### src/rtl/next_pc_unit.sv
// Registered fetch-PC generator. It handles sequential advance, stall, and EX-stage redirects (jr > jmp > branch).
// A small circular return-address stack supplies jr $ra targets.
module next_pc_unit #(
    parameter int          ADDR_W    = 32,
    parameter logic [31:0] RESET_PC  = 32'h0000_0000,
    parameter int          RAS_DEPTH = 4
) (
    input  logic                           clk,
    input  logic                           rst_n,
    input  logic                           stall,
    input  logic [ADDR_W-1:0]              ex_pc4,
    input  logic [31:0]                    ex_offset,
    input  logic [25:0]                    ex_index,
    input  logic                           br_taken,
    input  logic                           jmp,
    input  logic                           jal,
    input  logic                           jr,
    input  logic                           use_ras,
    input  logic [ADDR_W-1:0]              jr_target,
    output logic [ADDR_W-1:0]              pc_o,
    output logic [ADDR_W-1:0]              pc4_o,
    output logic                           flush_o,
    output logic                           ras_miss_o,
    output logic [$clog2(RAS_DEPTH):0]     ras_count_o
);

    localparam int PW = $clog2(RAS_DEPTH);
    localparam int CW = PW + 1;
    localparam logic [CW-1:0] FULL = CW'(RAS_DEPTH);

    logic [ADDR_W-1:0] pc_q, pc_nxt;
    logic              flush_q, miss_q;
    logic [PW-1:0]     tp_q, tp_nxt, wr_idx;
    logic [CW-1:0]     cnt_q, cnt_nxt;
    logic [ADDR_W-1:0] ras [RAS_DEPTH];

    logic [ADDR_W-1:0] off_ext, br_tgt, jmp_tgt, jr_tgt, ras_top;
    logic              redirect, push, pop, empty;

    // Signed cast sign-extends or truncates the immediate to ADDR_W before scaling.
    assign off_ext = ADDR_W'($signed(ex_offset));
    assign br_tgt  = ex_pc4 + (off_ext << 2);

    generate
        if (ADDR_W > 28) begin : g_jmp_hi
            assign jmp_tgt = {ex_pc4[ADDR_W-1:28], ex_index, 2'b00};
        end else begin : g_jmp_lo
            assign jmp_tgt = {ex_index, 2'b00};
        end
    endgenerate

    assign empty    = (cnt_q == '0);
    assign ras_top  = ras[tp_q];
    assign push     = jal && (jmp || jr);
    assign pop      = jr && use_ras;
    assign jr_tgt   = (use_ras && !empty) ? ras_top : jr_target;
    assign redirect = jr || jmp || br_taken;

    always_comb begin
        pc_nxt = pc_q + ADDR_W'(4);
        if (jr)            pc_nxt = jr_tgt;
        else if (jmp)      pc_nxt = jmp_tgt;
        else if (br_taken) pc_nxt = br_tgt;
        else if (stall)    pc_nxt = pc_q;
    end

    // A jalr that hits the stack swaps the top in place; a miss-plus-push behaves as a plain push.
    always_comb begin
        tp_nxt  = tp_q;
        cnt_nxt = cnt_q;
        wr_idx  = tp_q + 1'b1;
        if (push && pop && !empty) begin
            wr_idx = tp_q;
        end else if (push) begin
            tp_nxt  = tp_q + 1'b1;
            cnt_nxt = (cnt_q == FULL) ? FULL : cnt_q + 1'b1;
        end else if (pop && !empty) begin
            tp_nxt  = tp_q - 1'b1;
            cnt_nxt = cnt_q - 1'b1;
        end
    end

    always_ff @(posedge clk) begin
        if (!rst_n) begin
            pc_q    <= ADDR_W'(RESET_PC);
            flush_q <= 1'b0;
            miss_q  <= 1'b0;
            tp_q    <= '0;
            cnt_q   <= '0;
        end else begin
            pc_q    <= pc_nxt;
            flush_q <= redirect;
            miss_q  <= pop && empty;
            tp_q    <= tp_nxt;
            cnt_q   <= cnt_nxt;
        end
    end

    always_ff @(posedge clk) begin
        if (rst_n && push) ras[wr_idx] <= ex_pc4;
    end

    assign pc_o        = pc_q;
    assign pc4_o       = pc_q + ADDR_W'(4);
    assign flush_o     = flush_q;
    assign ras_miss_o  = miss_q;
    assign ras_count_o = cnt_q;

endmodule

### config.mk
export PLATFORM = asap7
export DESIGN_NAME = next_pc_unit
export DESIGN_NICKNAME = d
export VERILOG_FILES = /design/src/rtl/next_pc_unit.sv
export SDC_FILE = /design/constraint.sdc
export NUM_CORES = 1
export LEC_CHECK = 0
export ABC_CLOCK_PERIOD_IN_PS = 947
export BUFFER_PORTS_ARGS = -buffer_cell BUFx4_ASAP7_75t_R
export CORE_ASPECT_RATIO = 0.8
export CORE_UTILIZATION = 23
export CORNER = WC
export DETAILED_ROUTE_END_ITERATION = 7
export GPL_TIMING_DRIVEN = 0
export PLACE_DENSITY = 0.38
export SYNTH_ARGS = -nofsm -noshare
export SYNTH_HDL_FRONTEND = slang
export SYNTH_SLANG_ARGS = --single-unit
### constraint.sdc
# times in ps, capacitances in fF
create_clock -name clk -period 947 [get_ports clk]
set_clock_uncertainty 5 [all_clocks]
set_input_delay 94.7 -clock clk [delete_from_list [all_inputs] [get_ports clk]]
set_output_delay 94.7 -clock clk [all_outputs]
set_load 2 [all_outputs]
# ---- Word level (Yosys, flattened, before mapping)
# Memory sizes are Yosys's and may differ from the RTL's. A register that Yosys moved wholly into a read port is not among the register bits.
# Index checks and enable logic that the tools add are counted.
dict set report classes {
  n_addsub 6
  n_eq_ne 2
  muxes 15
  n_bitwise 1
  n_reduce_logical 14
}
# operator n
set op_table {}
lappend op_table {{two-way mux 32 bit} 5}
lappend op_table {{adder 32 x 3 -> 32 bit, second input constant} 1}
lappend op_table {{adder 32 bit} 1}
lappend op_table {{two-way mux 2 bit} 5}
lappend op_table {{two-way mux 3 bit} 3}
lappend op_table {{logical AND 1 bit} 8}
lappend op_table {{!= test 4 x 1 -> 1 bit, second input constant} 1}
lappend op_table {{adder 3 x 1 -> 3 bit, second input constant} 1}
lappend op_table {{== test 3 bit, second input constant} 1}
lappend op_table {{zero test 3 bit} 1}
lappend op_table {{subtractor 3 x 1 -> 3 bit, second input constant} 1}
lappend op_table {{adder 2 x 1 -> 2 bit, second input constant} 1}
lappend op_table {{logical OR 1 bit} 2}
lappend op_table {{two-way mux 1 bit} 2}
lappend op_table {{AND reduction 2 bit} 1}
lappend op_table {{nonzero test 2 bit} 1}
lappend op_table {{subtractor 2 x 1 -> 2 bit, second input constant} 1}
lappend op_table {{zero test 1 bit} 1}
lappend op_table {{NOT 1 bit} 1}
dict set report totals {
  register_bits 39
  ramBits 128
  inputBits 130
  output_inout_bits 69
  memories 1
}
# name depth word_bits rd rd_ports_with_merged_regs write_ports line_no
set memory_table {}
lappend memory_table {ras 4 32 1 1 1 35} ;# logic [ADDR_W-1:0] ras [RAS_DEPTH];

# ---- Logic depth before layout (Yosys ltp)
# Gate-level depths: netlist of run 1.
dict set report logic_depth {
  depth_word 8
  mapped_depth 13
  mapped_depth_nobuf 11
}

# ---- Worst setup path after synthesis of run 1
# Ideal clock, no wire load.
dict set report synth_path {
  path_kind {reg2reg}
  startpoint {reg pc_q[2], in the netlist pc_o[2]}
  endpoint {reg pc_q[30], in the netlist pc_o[30]}
  setup_time_ps 8.5
  t_arrival_ps 793.3
  required_time_ps 933.5
  path_slack_ps 140.2
  path_stages_with_launch 12
  n_path_buf 2
  synth_period_minus_slack_ps 806.8
  path_cell_list {DFFHQNx1 OR5x1 OR5x1 BUFx2 OR5x1 OR3x1 OR4x1 OR3x1 XNOR2x1 AO221x1 OA211x2 BUFx2}
}
dict set report synth_via {
  elab_chain_len 5
}
# element line_no
set synth_rtl {}
lappend synth_rtl {{start, declared} 31} ;# logic [ADDR_W-1:0] pc_q, pc_nxt;
lappend synth_rtl {{start signal, assigned} 85} ;# pc_q <= ADDR_W'(RESET_PC);
lappend synth_rtl {{start signal, assigned} 91} ;# pc_q <= pc_nxt;
lappend synth_rtl {{adder 32 x 3 -> 32 bit} n/a}
lappend synth_rtl {{via pc4_o[30]} 21} ;# output logic [ADDR_W-1:0] pc4_o,
lappend synth_rtl {{two-way mux 32 bit} 64} ;# else if (stall) pc_nxt = pc_q;
lappend synth_rtl {{two-way mux 32 bit} 63} ;# else if (br_taken) pc_nxt = br_tgt;
lappend synth_rtl {{two-way mux 32 bit} 62} ;# else if (jmp) pc_nxt = jmp_tgt;
lappend synth_rtl {{two-way mux 32 bit} 61} ;# if (jr) pc_nxt = jr_tgt;
# The timed path passes the listed nets, and every way through them passes these cells. The select of a mux whose other input is x is not followed.
# A chain may end at the register's enable or synchronous reset.

# ---- Worst setup path after layout of run 1
dict set report layout_path {
  startpoint {reg pc_q[5], in the netlist pc_o[5]}
  endpoint {out pc4_o[31]}
}
dict set report layout_via {
  elab_chain_len 1
}
# element line_no
set layout_rtl {}
lappend layout_rtl {{adder 32 x 3 -> 32 bit} 104} ;# assign pc4_o = pc_q + ADDR_W'(4);
lappend layout_rtl {{end, declared} 21}
# Every way passes these cells.

==> metrics.yaml, run 1 <==
cts:
  insertion_delay_ps: 122
  cts.sinks: 169
  postCtsHoldBufs: 0
  cts_tree: "done"
  htreeDepth: 4
  cts_root_buffer: "BUFx8"
  cts_made_buffers: 17
  cts.path.max_buffers: 2
  clk_pin_slew_ps: 21
  cts_resized: 0
job:
  max_cap_viol_count: 0
floorplan:
  dieArea_um2: 810
  core-area_um2: 694
  pin_count: 199
  die_w_um: 31.6
  die_y_um: 25.7
  start_util: 0.232
  rows: 87
detailed_routing:
  via_count: 13200
  post-route-drc-count: 0
  dr_wl_m3_mm: 2.57
  drt_first_pass_iters: 4
  wirelength_mm: 5.87
  ant_nets: 0
  wire_per_inst_um: 3.30
  m2_length_mm: 2.73
  wl_m4_um: 391
  vias_per_cell: 7.43
  drt-initial-drc-count: 311
global_routing:
  grt_first_pass_wirelength_mm: 8.14
  overflow: 0
  gr-usage-all-layers: 0.0860
  grt_pass1_vias: 11900
  grt_start_max_net_pins: 18
critical_path:
  critPathCaptureType: "output port"
  critPathMaxFanout: 6
  crit_chain: "OR5x1 -> OR5x1 -> BUFx2 -> OR5x1 -> OR3x1 -> OR4x1 -> OR4x1 -> XNOR2x2 -> BUFx4"
  crit_type: "flip-flop to output port"
  required_ps: 847
  arrival_ps: 811
  path_delay_family: "simple AND/OR/NAND/NOR gates"
  crit_top_cell: "OR5x1"
  crit_buf_inv: 2
  slowest_delay_ps: 87
  crit_path_start_kind: "flip-flop"
  cp_slowest_cell: "OR4x1"
hold_path:
  hold_path.class: "primary input to flip-flop"
synthesis:
  ys.flop_type: "DFFHQNx1"
  syn_area_per_cell_um2: 0.120
  synth_seq_cells: 169
  syn_inst: 1344
  synth_cell_types: 32
  ys_seq_area_frac: 0.306
  postSynth.asyncResetShare: 0
  synth-warning-count: 1
  syn_area_um2: 161
  syn-num-nets: 1475
placed_design:
  gp_congestion: 0.562
  port_buffers: 182
  dp.cells: 1744
  hpwl_mm: 4.71
timing:
  relSlewSlack: 0.592
  max_freq_mhz: 1100
  hold_ws_ps: 17.2
  drv_slew: 0
  tns_ps: 0
  period_needed_ps: 911
  post-route-period-util: 0.962
  final-hold-violation-count: 0
  worstMarginPinSlew_ps: 130
  setup_viol_count_final: 0
  grt_setup_unrepaired: "no"
layout:
  fin_nets: 1679
  fillers: 3325
  area_growth_pct: 21.4
  drive_gt1_frac: 0.454
  fin_cells: 1779
  n_antenna_cell: 0
pwr:
  p_per_area_mw_per_mm2: 4480
  p_leak_nw: 2360
  ir_worst_vdd_mv: 1.05
  p_total_w: 0.000875
run_status:
  outcome: "complete, no violations"
[sequential cells by signal, indices dropped and copies added, names as in the netlist, named ones only]
| signal | flops |
|---|---|
| flush_o | 1 |
| ras | 128 |
| ras_count_o | 3 |
| ras_miss_o | 1 |
| tp_q | 2 |
| pc_o | 32 |
[per-stage QoR]
step                worst slack [ps]   util  cell area [µm²]
floorplan                        140      -              161
global placement                86.9  0.268              186
detailed placement              90.7  0.268              186
CTS                            0.344  0.281              195
global route                    6.77  0.282              195
finish                          36.2  0.282              195
[layout make-up]
| type | count | area (µm²) | area share |
|---|---|---|---|
| buffer | 116 | 8.46 | 0.0433 |
| clock buffer | 22 | 7.03 | 0.0360 |
| clock inverter | 10 | 2.20 | 0.0113 |
| inverter | 120 | 5.25 | 0.0269 |
| multi-input combinational | 939 | 98.0 | 0.502 |
| sequential | 169 | 49.3 | 0.252 |
| tap | 218 | 6.36 | 0.0325 |
| timing repair buffer | 185 | 18.8 | 0.0962 |
[synth_stat cells (all sizes together), types with 14 or more instances]
| cell | instances | area, µm² |
|---|---|---|
| MAJ | 28 | 3.67 |
| OA211 | 110 | 12.8 |
| OR3 | 39 | 3.41 |
| AND2 | 79 | 6.91 |
| NOR2 | 137 | 12.0 |
| BUF | 116 | 8.46 |
| OR2 | 16 | 1.40 |
| XOR2 | 44 | 7.06 |
| AO21 | 208 | 18.2 |
| OA21 | 57 | 5.82 |
| NAND2 | 75 | 6.56 |
| AO221 | 30 | 4.37 |
| AND3 | 19 | 1.66 |
| AND4 | 14 | 1.43 |
| DFFHQN | 169 | 49.3 |
| OAI21 | 14 | 1.63 |
| INV | 120 | 5.25 |
| XNOR2 | 33 | 5.31 |
[per-layer routing]
layer | vias up | track usage | part of all wire
M6 | 0 | 0 | 0
M4 | 142 | 0.0294 | 0.067
M3 | 560 | 0.157 | 0.44
M7 | - | 0 | 0
M2 | 7527 | 0.213 | 0.47
M1 | 4987 | - | -
M5 | 2 | 0.0211 | 0.029
[what timing repair did]
| item | in CTS | in global routing |
|---|---|---|
| pin swaps | 1 | 1 |
| endpoints found under the setup margin | 3 | 3 |
| setup buffers | 2 | 1 |
| gates cloned | 0 | 0 |
[where the power goes]
| part | total (W) | internal, W | leakage, nW | switching (W) |
|---|---|---|---|---|
| combinational | 0.000315 | 0.000183 | 1670 | 0.000130 |
| clock | 0.000218 | 0.000134 | 178 | 0.0000840 |
| sequential | 0.000342 | 0.000290 | 515 | 0.0000516 |
| total | 0.000875 | 0.000606 | 2360 | 0.000266 |
[worst register-to-register path, stage delays in order (launching register included)]
cell and delay, ps:
DFFHQNx1 86, OR5x1 85, OR5x1 75, BUFx2 46, OR5x1 84, OR3x1 73, OR4x1 87, OR3x1 62
AND2x2 40, AO221x1 47, OA211x2 54, BUFx2 30
[layout by cell type, fill, tap and decap left out, types with 39 or more instances in the layout]
| cell type | instances |
|---|---|
| DFFHQNx1 | 169 |
| INVx1 | 120 |
| NAND2x1 | 75 |
| BUFx4 | 182 |
| OA211x2 | 110 |
| BUFx2 | 119 |
| OR3x1 | 39 |
| NOR2x1 | 137 |
| AO21x1 | 208 |
| XOR2x2 | 44 |
| AND2x2 | 79 |
| OA21x2 | 57 |
[cells by family (layout without fill, tap and decap cells)]
| logic type | count (synthesis) | in the layout | share of synthesized area |
|---|---|---|---|
| adder cells (fa/ha/maj) | 29 | 29 | 0.0241 |
| AND/OR/NAND/NOR | 387 | 387 | 0.213 |
| XOR/XNOR | 77 | 77 | 0.0768 |
| buffers and inverters | 236 | 453 | 0.0852 |
| AO/OA/AOI/OAI | 446 | 446 | 0.294 |
| flip-flops | 169 | 169 | 0.306 |
[worst paths after layout]
check | from | to | slack (ps) | cells after the start
max reg2reg | pc_o[5] | pc_o[29] | 164 | 11
min reg2reg | ras[3][28] | ras[3][28] | 102 | 2
min | use_ras | ras_miss_o | 17 | 2
max | pc_o[5] | pc4_o[31] | 36 | 9
Note: power is estimated with default switching activity, not from simulation.
==> run 2, diff against run 1 <==
- GPL_ROUTABILITY_DRIVEN: unset -> 0
- GPL_TIMING_DRIVEN: 0 -> unset
==> metrics.yaml, run 2 (same netlist as run 1, synthesis figures left out) <==
cts:
  cts_made_buffers: 17  # unchanged
  cts_resized: 0  # unchanged
  cts_tree: "done"
  htreeDepth: 4  # unchanged
  cts_root_buffer: "BUFx8"
  clk_pin_slew_ps: 21  # about the same
  cts.path.max_buffers: 2  # unchanged
  cts.sinks: 169  # unchanged
  postCtsHoldBufs: 0  # unchanged
  insertion_delay_ps: 120  # -2 ps
floorplan:
  die_y_um: 25.7  # unchanged
  dieArea_um2: 810  # unchanged
  die_w_um: 31.6  # unchanged
  core-area_um2: 694  # unchanged
  rows: 87  # unchanged
  start_util: 0.232  # unchanged
  pin_count: 199  # unchanged
critical_path:
  required_ps: 847  # about the same
  critPathMaxFanout: 6  # unchanged
  crit_type: "flip-flop to output port"
  crit_path_start_kind: "flip-flop"
  critPathCaptureType: "output port"
  arrival_ps: 808  # -3 ps
detailed_routing:
  post-route-drc-count: 0  # unchanged
  wirelength_mm: 5.05  # -14%
  wire_per_inst_um: 2.98  # -9.6%
  drt-initial-drc-count: 249  # -20%
  ant_nets: 0  # unchanged
  vias_per_cell: 7.28  # -2.0%
  drt_first_pass_iters: 5  # +1
  via_count: 12300  # -6.7%
placed_design:
  hpwl_mm: 3.83  # -19%
  dpl_cell_area_um2: 180  # -2.9%
  port_buffers: 196  # +7.7%
pwr:
  switchingPower_w: 0.000254  # -4.6%
  power_report.internal_total_w: 0.000600  # -1.0%
  p_leak_nw: 2260  # -4.5%
  swShare: 0.296  # -0.00772
  p_clk_frac: 0.248  # about the same
  combPwrFrac: 0.352  # -0.008
  seq_power_share: 0.400  # +0.009
  p_per_area_mw_per_mm2: 4510  # +0.77%
  ir_worst_vdd_mv: 1.35  # +28%
global_routing:
  grt_pass1_vias: 11100  # -6.9%
  gr-usage-all-layers: 0.0742  # -0.0118
  grt_first_pass_wirelength_mm: 7.16  # -12%
  grt_start_max_net_pins: 65  # +47
  overflow: 0  # unchanged
layout:
  final_cell_mix: "AO21x1, BUFx4, DFFHQNx1"
  drive_gt1_frac: 0.423  # -0.0304
  fillers: 3182  # -4.3%
  fin_area_um2: 190  # -2.8%
  largest_reg_flops: 128  # unchanged
  fin_nets: 1595  # -5.0%
  n_antenna_cell: 0  # unchanged
  largest_register: "ras"
  mostFrequentLayoutCell: "AO21x1"
  area_growth_pct: 17.9
timing:
  setup_viol_count_final: 0  # unchanged
  period_needed_ps: 907  # -3.50 ps
  final-hold-violation-count: 0  # unchanged
  worstMarginPinSlew_ps: 253  # +123 ps
  max_freq_mhz: 1100  # +0.39%
  post-route-period-util: 0.958  # -0.00369
  grt_setup_unrepaired: "no"
  relSlewSlack: 0.209  # -0.383
  drv_slew: 0  # unchanged
  tns_ps: 0  # unchanged
hold_path:
  hold_path.class: "primary input to flip-flop"
run_status:
  outcome: "complete, no violations"
job:
  max_cap_viol_count: 0  # unchanged
-- run 2: repair_timing --
action / in CTS / in global routing
endpoints found under the setup margin: 1 / 1
setup buffers: 1 / 2
cloned: 0 / 0
pin swaps: 0 / 1
-- run 2: power by group through the flow --
| stage | combinational (W) | clock [W] | sequential (W) |
|---|---|---|---|
| 2_1_floorplan | 0.000252 | 0 | 0.000343 |
| 3_3_place_gp | 0.000301 | 0 | 0.000349 |
| 3_5_place_dp | 0.000301 | 0 | 0.000349 |
| 4_1_cts | 0.000303 | 0.000216 | 0.000343 |
| 5_1_grt | 0.000320 | 0.000221 | 0.000348 |
| 6_report | 0.000301 | 0.000212 | 0.000343 |
-- run 2: critical path, cell delays in order, from the launching register on --
cell and delay, ps:
DFFHQNx1 94, OR5x1 93, OR5x1 91, OR5x1 94
OR3x1 74, OR4x1 87, OR4x1 67, XNOR2x2 44
BUFx4 43
-- run 2: stage by stage --
step / power, W / util / hold WS, ps / std cells / setup WS, ps
2_1_floorplan: 0.000595 / - / 93.0 / 1344 / 140
4_1_cts: 0.000863 / 0.273 / 7.26 / 1693 / 8.54
3_5_place_dp: 0.000650 / 0.260 / 101 / 1660 / 127
6_report: 0.000856 / 0.274 / 15.1 / 1695 / 39.7
5_1_grt: 0.000889 / 0.274 / 6.40 / 1695 / 4.35
3_3_place_gp: 0.000650 / 0.260 / 102 / 1660 / 133
-- run 2: layout make-up --
cell class,count,area [µm²],share of cell area
multi-input cells,939,98.0,0.516
flip-flops and latches,169,49.3,0.260
repair buffers,217,21.8,0.115
clock buffers,23,7.06,0.0372
well taps,218,6.36,0.0335
inverters,120,5.25,0.0277
clock inverters,9,2.04,0.0108
-- run 2: worst paths after layout --
kind,from,endpoint,slack (ps),cells past startpoint
worst min register to register,ras[3][29],ras[3][29],102,2
worst min-delay path,use_ras,ras_miss_o,15,2
worst max register to register,pc_o[3],pc_o[30],196,9
worst max-delay path,pc_o[3],pc4_o[31],40,8
-- run 2: layer usage --
layer	global-route usage	vias up	routed length, µm	part of all wire
M7	0	-	0	0
M6	0	0	0	0
M5	0.0270	2	227	0.045
M4	0.0256	159	336	0.066
M3	0.124	491	2040	0.40
M2	0.190	6868	2450	0.49
M1	-	4818	-	-
